$ cat config.mk
export PLATFORM = asap7
export DESIGN_NAME = hazard_ctrl_flat
export DESIGN_NICKNAME = d
export VERILOG_FILES = /design/src/rtl/hazard_ctrl_if.sv /design/src/rtl/hazard_ctrl.sv /design/src/flat_wrapper.sv
export SDC_FILE = /design/constraint.sdc
export NUM_CORES = 1
export LEC_CHECK = 0
export ABC_CLOCK_PERIOD_IN_PS = 298
export BUFFER_PORTS_ARGS = -buffer_cell BUFx2_ASAP7_75t_R
export CAP_MARGIN = 40
export CORE_MARGIN = 3
export CORE_UTILIZATION = 55
export CORNER = BC
export DETAILED_ROUTE_END_ITERATION = 10
export PLACE_DENSITY = 0.82
export SYNTH_ARGS = -nofsm -noshare
export SYNTH_HDL_FRONTEND = slang
export SYNTH_SLANG_ARGS = --single-unit
$ cat constraint.sdc
# times in ps, capacitances in fF
create_clock -name clk -period 298 [get_ports clk]
set_input_delay 14.9 -clock clk [delete_from_list [all_inputs] [get_ports clk]]
set_output_delay 14.9 -clock clk [all_outputs]
set_load 5 [all_outputs]
$ cat src/rtl/hazard_ctrl_if.sv
`default_nettype none
// ============================================================================
//  Module      : hazard_ctrl_if
//  Description : Signal bundle between the pipeline datapath and the hazard
//                controller. The "master" side is the pipeline: it reports
//                ID/EX/MEM stage information and consumes the control
//                outputs. The "slave" side is hazard_ctrl.
//  Signals     : id_Rs1/id_Rs2/id_uses_rs1/id_uses_rs2 - ID operand usage
//                ex_memRead/ex_regToWrite              - load in EX
//                mem_branch_taken                      - MEM branch redirect
//                dmem_req/dmem_ready                   - data-memory handshake
//                pc_write/if_id_write/if_id_flush/doNOP/ex_mem_flush/
//                pipe_hold                             - pipeline control
//                mem_timeout/stall_cnt/flush_cnt       - status and counters
//  Revision    : 1.0 - initial release
// ============================================================================
interface hazard_ctrl_if #(
   parameter int REG_NUM_BITWIDTH = 5,
   parameter int CNT_BITWIDTH     = 16
);
   logic [REG_NUM_BITWIDTH-1:0] id_Rs1;
   logic [REG_NUM_BITWIDTH-1:0] id_Rs2;
   logic                        id_uses_rs1;
   logic                        id_uses_rs2;
   logic                        ex_memRead;
   logic [REG_NUM_BITWIDTH-1:0] ex_regToWrite;
   logic                        mem_branch_taken;
   logic                        dmem_req;
   logic                        dmem_ready;
   logic                        pc_write;
   logic                        if_id_write;
   logic                        if_id_flush;
   logic                        doNOP;
   logic                        ex_mem_flush;
   logic                        pipe_hold;
   logic                        mem_timeout;
   logic [CNT_BITWIDTH-1:0]     stall_cnt;
   logic [CNT_BITWIDTH-1:0]     flush_cnt;

   modport master (
      output id_Rs1, id_Rs2, id_uses_rs1, id_uses_rs2,
      output ex_memRead, ex_regToWrite, mem_branch_taken,
      output dmem_req, dmem_ready,
      input  pc_write, if_id_write, if_id_flush, doNOP, ex_mem_flush,
      input  pipe_hold, mem_timeout, stall_cnt, flush_cnt
   );

   modport slave (
      input  id_Rs1, id_Rs2, id_uses_rs1, id_uses_rs2,
      input  ex_memRead, ex_regToWrite, mem_branch_taken,
      input  dmem_req, dmem_ready,
      output pc_write, if_id_write, if_id_flush, doNOP, ex_mem_flush,
      output pipe_hold, mem_timeout, stall_cnt, flush_cnt
   );
endinterface
`default_nettype wire

$ cat src/rtl/hazard_ctrl.sv
`default_nettype none
// ============================================================================
//  Module      : hazard_ctrl
//  Description : Pipeline hazard and stall controller. Handles load-use
//                bubbles, taken-branch redirects with a multi-cycle IF/ID
//                flush window, data-memory wait states with a sticky timeout
//                flag, and saturating stall/flush performance counters.
//                Control outputs are combinational from state plus inputs.
//  Ports       : clk   - rising-edge clock
//                rst_n - asynchronous active-low reset
//                bus   - hazard_ctrl_if.slave (pipeline status in, control
//                        and counters out)
//  Revision    : 1.0 - initial release
// ============================================================================
module hazard_ctrl #(
   parameter int REG_NUM_BITWIDTH = 5,
   parameter int FLUSH_CYCLES     = 2,
   parameter int MAX_WAIT         = 64,
   parameter int CNT_BITWIDTH     = 16
) (
   input  logic          clk,
   input  logic          rst_n,
   hazard_ctrl_if.slave  bus
);

   localparam int FL_W = (FLUSH_CYCLES > 1) ? $clog2(FLUSH_CYCLES) : 1;
   localparam int WC_W = $clog2(MAX_WAIT + 1);
   localparam logic [FL_W-1:0] FL_RELOAD  = FL_W'(FLUSH_CYCLES - 1);
   localparam logic [WC_W-1:0] WAIT_LIMIT = WC_W'(MAX_WAIT);

   typedef enum logic [1:0] {
      RUN     = 2'd0,
      FLUSH   = 2'd1,
      MEMWAIT = 2'd2
   } state_t;

   state_t                      r_state, w_state_nxt, w_eff_state;
   logic [FL_W-1:0]             r_flush_left, w_flush_left_nxt;
   logic [WC_W-1:0]             r_wait_cnt, w_wait_cnt_nxt;
   logic                        r_mem_timeout, w_mem_timeout_nxt;
   logic [CNT_BITWIDTH-1:0]     r_stall_cnt, r_flush_cnt;

   logic [REG_NUM_BITWIDTH-1:0] w_rs1, w_rs2, w_rd;
   logic                        w_mem_stall, w_lu_hazard, w_branch;
   logic                        w_pc_write, w_if_id_write, w_if_id_flush;
   logic                        w_do_nop, w_ex_mem_flush, w_pipe_hold;

   assign w_rs1 = bus.id_Rs1;
   assign w_rs2 = bus.id_Rs2;
   assign w_rd  = bus.ex_regToWrite;

   assign w_mem_stall = bus.dmem_req & ~bus.dmem_ready;
   // r0 is hard-wired zero, so a load targeting it never creates a hazard.
   assign w_lu_hazard = bus.ex_memRead && (w_rd != '0) &&
                        ((bus.id_uses_rs1 && (w_rs1 == w_rd)) ||
                         (bus.id_uses_rs2 && (w_rs2 == w_rd)));

   // Next-state and control outputs, highest priority first.
   always_comb begin
      w_pc_write        = 1'b1;
      w_if_id_write     = 1'b1;
      w_if_id_flush     = 1'b0;
      w_do_nop          = 1'b0;
      w_ex_mem_flush    = 1'b0;
      w_pipe_hold       = 1'b0;
      w_branch          = 1'b0;
      // Leaving MEMWAIT resumes whatever the stall interrupted: a pending
      // flush window (flush_left held non-zero) or normal running.
      w_eff_state       = r_state;
      if (r_state == MEMWAIT)
         w_eff_state = (r_flush_left != '0) ? FLUSH : RUN;
      w_state_nxt       = w_eff_state;
      w_flush_left_nxt  = r_flush_left;
      w_wait_cnt_nxt    = '0;
      w_mem_timeout_nxt = r_mem_timeout;

      if (w_mem_stall) begin
         w_pc_write     = 1'b0;
         w_if_id_write  = 1'b0;
         w_pipe_hold    = 1'b1;
         w_state_nxt    = MEMWAIT;
         w_wait_cnt_nxt = (r_wait_cnt != WAIT_LIMIT) ? r_wait_cnt + WC_W'(1) : r_wait_cnt;
         if (w_wait_cnt_nxt == WAIT_LIMIT)
            w_mem_timeout_nxt = 1'b1;
      end else if (bus.mem_branch_taken) begin
         w_branch       = 1'b1;
         w_if_id_flush  = 1'b1;
         w_do_nop       = 1'b1;
         w_ex_mem_flush = 1'b1;
         if (FLUSH_CYCLES > 1) begin
            w_state_nxt      = FLUSH;
            w_flush_left_nxt = FL_RELOAD;
         end else begin
            w_state_nxt      = RUN;
            w_flush_left_nxt = '0;
         end
      end else if (w_eff_state == FLUSH) begin
         w_if_id_flush    = 1'b1;
         w_do_nop         = 1'b1;
         w_flush_left_nxt = r_flush_left - FL_W'(1);
         w_state_nxt      = (r_flush_left == FL_W'(1)) ? RUN : FLUSH;
      end else if (w_lu_hazard) begin
         w_pc_write    = 1'b0;
         w_if_id_write = 1'b0;
         w_do_nop      = 1'b1;
      end
   end

   always_ff @(posedge clk or negedge rst_n) begin
      if (!rst_n) begin
         r_state       <= RUN;
         r_flush_left  <= '0;
         r_wait_cnt    <= '0;
         r_mem_timeout <= 1'b0;
         r_stall_cnt   <= '0;
         r_flush_cnt   <= '0;
      end else begin
         r_state       <= w_state_nxt;
         r_flush_left  <= w_flush_left_nxt;
         r_wait_cnt    <= w_wait_cnt_nxt;
         r_mem_timeout <= w_mem_timeout_nxt;
         if (!w_pc_write && (r_stall_cnt != '1))
            r_stall_cnt <= r_stall_cnt + CNT_BITWIDTH'(1);
         if (w_branch && (r_flush_cnt != '1))
            r_flush_cnt <= r_flush_cnt + CNT_BITWIDTH'(1);
      end
   end

   assign bus.pc_write     = w_pc_write;
   assign bus.if_id_write  = w_if_id_write;
   assign bus.if_id_flush  = w_if_id_flush;
   assign bus.doNOP        = w_do_nop;
   assign bus.ex_mem_flush = w_ex_mem_flush;
   assign bus.pipe_hold    = w_pipe_hold;
   assign bus.mem_timeout  = r_mem_timeout;
   assign bus.stall_cnt    = r_stall_cnt;
   assign bus.flush_cnt    = r_flush_cnt;

endmodule
`default_nettype wire

$ cat src/flat_wrapper.sv
// flat-port wrapper written by rule: the top's interface ports become plain ports
module hazard_ctrl_flat 
#(
   parameter int REG_NUM_BITWIDTH = 5,
   parameter int FLUSH_CYCLES     = 2,
   parameter int MAX_WAIT         = 64,
   parameter int CNT_BITWIDTH     = 16
)
  (clk, rst_n, bus_id_Rs1, bus_id_Rs2, bus_id_uses_rs1, bus_id_uses_rs2, bus_ex_memRead, bus_ex_regToWrite, bus_mem_branch_taken, bus_dmem_req, bus_dmem_ready, bus_pc_write, bus_if_id_write, bus_if_id_flush, bus_doNOP, bus_ex_mem_flush, bus_pipe_hold, bus_mem_timeout, bus_stall_cnt, bus_flush_cnt);
  hazard_ctrl_if #(.REG_NUM_BITWIDTH(REG_NUM_BITWIDTH), .CNT_BITWIDTH(CNT_BITWIDTH)) bus_i ();
  input  logic clk;
  input  logic rst_n;
  input wire logic [$bits(bus_i.id_Rs1)-1:0] bus_id_Rs1;
  input wire logic [$bits(bus_i.id_Rs2)-1:0] bus_id_Rs2;
  input wire logic [$bits(bus_i.id_uses_rs1)-1:0] bus_id_uses_rs1;
  input wire logic [$bits(bus_i.id_uses_rs2)-1:0] bus_id_uses_rs2;
  input wire logic [$bits(bus_i.ex_memRead)-1:0] bus_ex_memRead;
  input wire logic [$bits(bus_i.ex_regToWrite)-1:0] bus_ex_regToWrite;
  input wire logic [$bits(bus_i.mem_branch_taken)-1:0] bus_mem_branch_taken;
  input wire logic [$bits(bus_i.dmem_req)-1:0] bus_dmem_req;
  input wire logic [$bits(bus_i.dmem_ready)-1:0] bus_dmem_ready;
  output wire logic [$bits(bus_i.pc_write)-1:0] bus_pc_write;
  output wire logic [$bits(bus_i.if_id_write)-1:0] bus_if_id_write;
  output wire logic [$bits(bus_i.if_id_flush)-1:0] bus_if_id_flush;
  output wire logic [$bits(bus_i.doNOP)-1:0] bus_doNOP;
  output wire logic [$bits(bus_i.ex_mem_flush)-1:0] bus_ex_mem_flush;
  output wire logic [$bits(bus_i.pipe_hold)-1:0] bus_pipe_hold;
  output wire logic [$bits(bus_i.mem_timeout)-1:0] bus_mem_timeout;
  output wire logic [$bits(bus_i.stall_cnt)-1:0] bus_stall_cnt;
  output wire logic [$bits(bus_i.flush_cnt)-1:0] bus_flush_cnt;
  assign bus_i.id_Rs1 = bus_id_Rs1;
  assign bus_i.id_Rs2 = bus_id_Rs2;
  assign bus_i.id_uses_rs1 = bus_id_uses_rs1;
  assign bus_i.id_uses_rs2 = bus_id_uses_rs2;
  assign bus_i.ex_memRead = bus_ex_memRead;
  assign bus_i.ex_regToWrite = bus_ex_regToWrite;
  assign bus_i.mem_branch_taken = bus_mem_branch_taken;
  assign bus_i.dmem_req = bus_dmem_req;
  assign bus_i.dmem_ready = bus_dmem_ready;
  assign bus_pc_write = bus_i.pc_write;
  assign bus_if_id_write = bus_i.if_id_write;
  assign bus_if_id_flush = bus_i.if_id_flush;
  assign bus_doNOP = bus_i.doNOP;
  assign bus_ex_mem_flush = bus_i.ex_mem_flush;
  assign bus_pipe_hold = bus_i.pipe_hold;
  assign bus_mem_timeout = bus_i.mem_timeout;
  assign bus_stall_cnt = bus_i.stall_cnt;
  assign bus_flush_cnt = bus_i.flush_cnt;
  hazard_ctrl #(.REG_NUM_BITWIDTH(REG_NUM_BITWIDTH), .FLUSH_CYCLES(FLUSH_CYCLES), .MAX_WAIT(MAX_WAIT), .CNT_BITWIDTH(CNT_BITWIDTH)) u_core (.clk(clk), .rst_n(rst_n), .bus(bus_i));
endmodule
==> impl_metrics.ini <==
[clock_network]
cts-root-buf = BUFx2
cts_buffers = 5
cts_resized = 0
worstSkewPairLatency_ps = 40
cts_tree = done
cts_setup_buffers = 0
clk_pin_slew_ps = 27
clockBufferDepth = 2
h-tree-depth = 2
clock-sinks = 43

[route]
wirelength_um = 702
ant_nets = 0
vias_per_cell = 5.83
drtIter0Drc = 35
wire_per_inst_um = 1.77
drc = 0
first_pass_iters = 4
vias = 2314

[timing]
finalSetupViolCount = 0
final.min_clock_period_ps = 254
period_share_pct = 85.3
slew_headroom_pct = 54.9
fin_ws_ps = 43.8
drv_slew = 0
max_freq_ghz = 3.93
timing.hold.ws_ps = 5.22
final_hold_viol_count = 0
tns_ps = 0
worstMarginPinSlew_ps = 144
finClkSkew_ps = 4.40
rsz0062_at_grt = false

[synth]
yosysWarnings = 1
synth_area_leader_cell = DFFASRHQNx1
synth_cell_types = 29
ys_ff_latch = 43
synth_top_area_share_pct = 47.0
avgSynthCellArea_um2 = 0.153
syn_inst = 226
ys_top_cells_by_area = DFFASRHQNx1 (47%), XNOR2x2 (12%), INVx1 (5.0%)
ys_seq_area_share_pct = 47.0
syn_area_um2 = 34.7

[critical_path]
startpoint = u_core.bus.stall_cnt[0]$_DFFE_PN0P_
cp-endpoint = u_core.bus.stall_cnt[3]$_DFFE_PN0P_
r2r_start = u_core.bus.stall_cnt[0]$_DFFE_PN0P_
r2r_end = u_core.bus.stall_cnt[3]$_DFFE_PN0P_
path_depth = 6
crit_required_ps = 326
reg2reg_slack_ps = 44
crit_arrival_ps = 282
critical_path_buf_inv_count = 0
start_kind = register
max_stage_delay_ps = 59
worst_path_max_delay_cell = DFFASRHQNx1
path_class = reg2reg
crit_chain = OR4x2, OR4x2, OR3x2, NOR2x2, OR5x1, XNOR2x2
critPathMaxFanout = 14
r2r_cells = 6
cp_top_family = simple AND/OR/NAND/NOR gates
crit_top_cell = OR4x2
end_kind = register

[final_layout]
area_growth_pct = 25.7
n_antenna_cell = 0
final_cell_mix = BUFx2 (75), DFFASRHQNx1 (43), TIEHIx1 (43)
seq_area_um2 = 16.3
fillers = 325
final_common_cell = BUFx2
fin_area_um2 = 43.6
nets = 363
multiInputGateArea_um2 = 16.2
fin_util_pct = 73.1
final_layout_size_suffix_gt1_share_pct = 41.6
fin_cells = 397

[pwr]
ir_worst_vdd_v = 0.00312
p_leak_nw = 22.8
power_uw = 680
power.density_nw_per_um2 = 15600

[floorplanning]
coreArea_um2 = 59.6
io_pins = 62
die-area_um2 = 194
fp.dieH_um = 13.9
fp.dieW_um = 13.9
row_count = 28
start_util_pct = 58.2

[place]
place.gp.congestion = 0.551
dp_slack_ps = 48.5
dp_hpwl_um = 572
placed_cell_area_um2 = 42.3
numPortBuffers = 61
place_inst = 382

[grt]
grt_pass1_vias = 2166
grtUsageTotal_pct = 4.36
overflow = 0
grt_pass1_wl_um = 1080
grt_max_degree = 44

[outcome]
outcome = completed

[min_path]
min_path_type = in2reg

[job]
drv_cap = 0
routing by layer:
layer	track usage (%)	vias up	part of all wire [%]	wire length, um
M5	2.02	0	5.8	41
M1	-	904	-	-
M4	4.18	32	19	134
M7	0	-	0	0
M3	7.66	154	44	307
M2	7.84	1224	31	217
M6	0	0	0	0
synthesized netlist by cell type:
| cell | count |
|---|---|
| OR2x2 | 8 |
| OR4x1 | 8 |
| AO32x1 | 1 |
| NOR2x2 | 1 |
| AND4x1 | 4 |
| DFFASRHQNx1 | 43 |
| BUFx4f | 1 |
| AO21x1 | 2 |
| INVx1 | 40 |
| OA21x2 | 7 |
| AND3x1 | 7 |
| OR2x4 | 1 |
| XOR2x2 | 2 |
| BUFx2 | 2 |
| TIEHIx1 | 1 |
| BUFx6f | 1 |
| NOR3x1 | 2 |
| XNOR2x1 | 8 |
| OR3x2 | 2 |
| AOI21x1 | 5 |
| AND2x2 | 6 |
| OR3x4 | 5 |
| OR5x1 | 3 |
| OAI21x1 | 5 |
| OR3x1 | 16 |
| NOR2x1 | 5 |
| OR4x2 | 7 |
| NAND2x1 | 7 |
| XNOR2x2 | 26 |
registers in the layout, indices dropped and copies added (netlist names):
name                    flops
u_core.bus.mem_timeout      1
u_core.r_wait_cnt           7
u_core.r_state              2
u_core.r_flush_left         1
u_core.bus.stall_cnt       16
u_core.bus.flush_cnt       16
how the worst min path moves through the flow:
stage / startpoint / endpoint / slack, ps / depth (start not counted)
after floorplan: rst_n / u_core.bus.flush_cnt[0]$_DFFE_PN0P_ / -2 / 0
after global placement: bus_dmem_req / u_core.r_wait_cnt[1]$_DFF_PN0_ / 28 / 2
after detailed placement: bus_dmem_req / u_core.r_wait_cnt[1]$_DFF_PN0_ / 28 / 2
after CTS: bus_mem_branch_taken / u_core.r_state[0]$_DFF_PN0_ / 4 / 3
after global routing: bus_mem_branch_taken / u_core.r_state[0]$_DFF_PN0_ / 3 / 3
final: bus_mem_branch_taken / u_core.r_state[0]$_DFF_PN0_ / 5 / 3
report_power, final:
group	leakage (nW)	internal, mW	switching (mW)
registers	4.89	0.234	0.0419
logic	17.4	0.126	0.157
clock network	0.533	0.0539	0.0680
total	22.8	0.414	0.267
kinds of logic after synthesis:
group,count (synthesis),share of synthesized area [%]
AOI/OAI and AO/OA,20,6.26
xor gates and xnor gates,36,17.0
buffers and inverters,44,6.22
DFF,43,47.0
other,1,0.126
and+or+nand+nor,82,23.4
worst min-delay path, cell delays in order:
cell    delay, ps
BUFx2          10
BUFx2          16
OA21x2         17
area by class of cell:
cell class                 instances  area share, %
sequential                        43           37.4
multi-input combinational        138           37.1
timing repair buffer              69           11.7
tie                               43           4.31
inverter                          40           4.01
tap                               56           3.75
clock buffer                       8           1.71
repair_timing:
item                                    CTS  global route
endpoints found under the setup margin    0             0
hold buffers                              7             0
hold endpoints to repair                  7             0
Power figures use the tool's default switching activity.
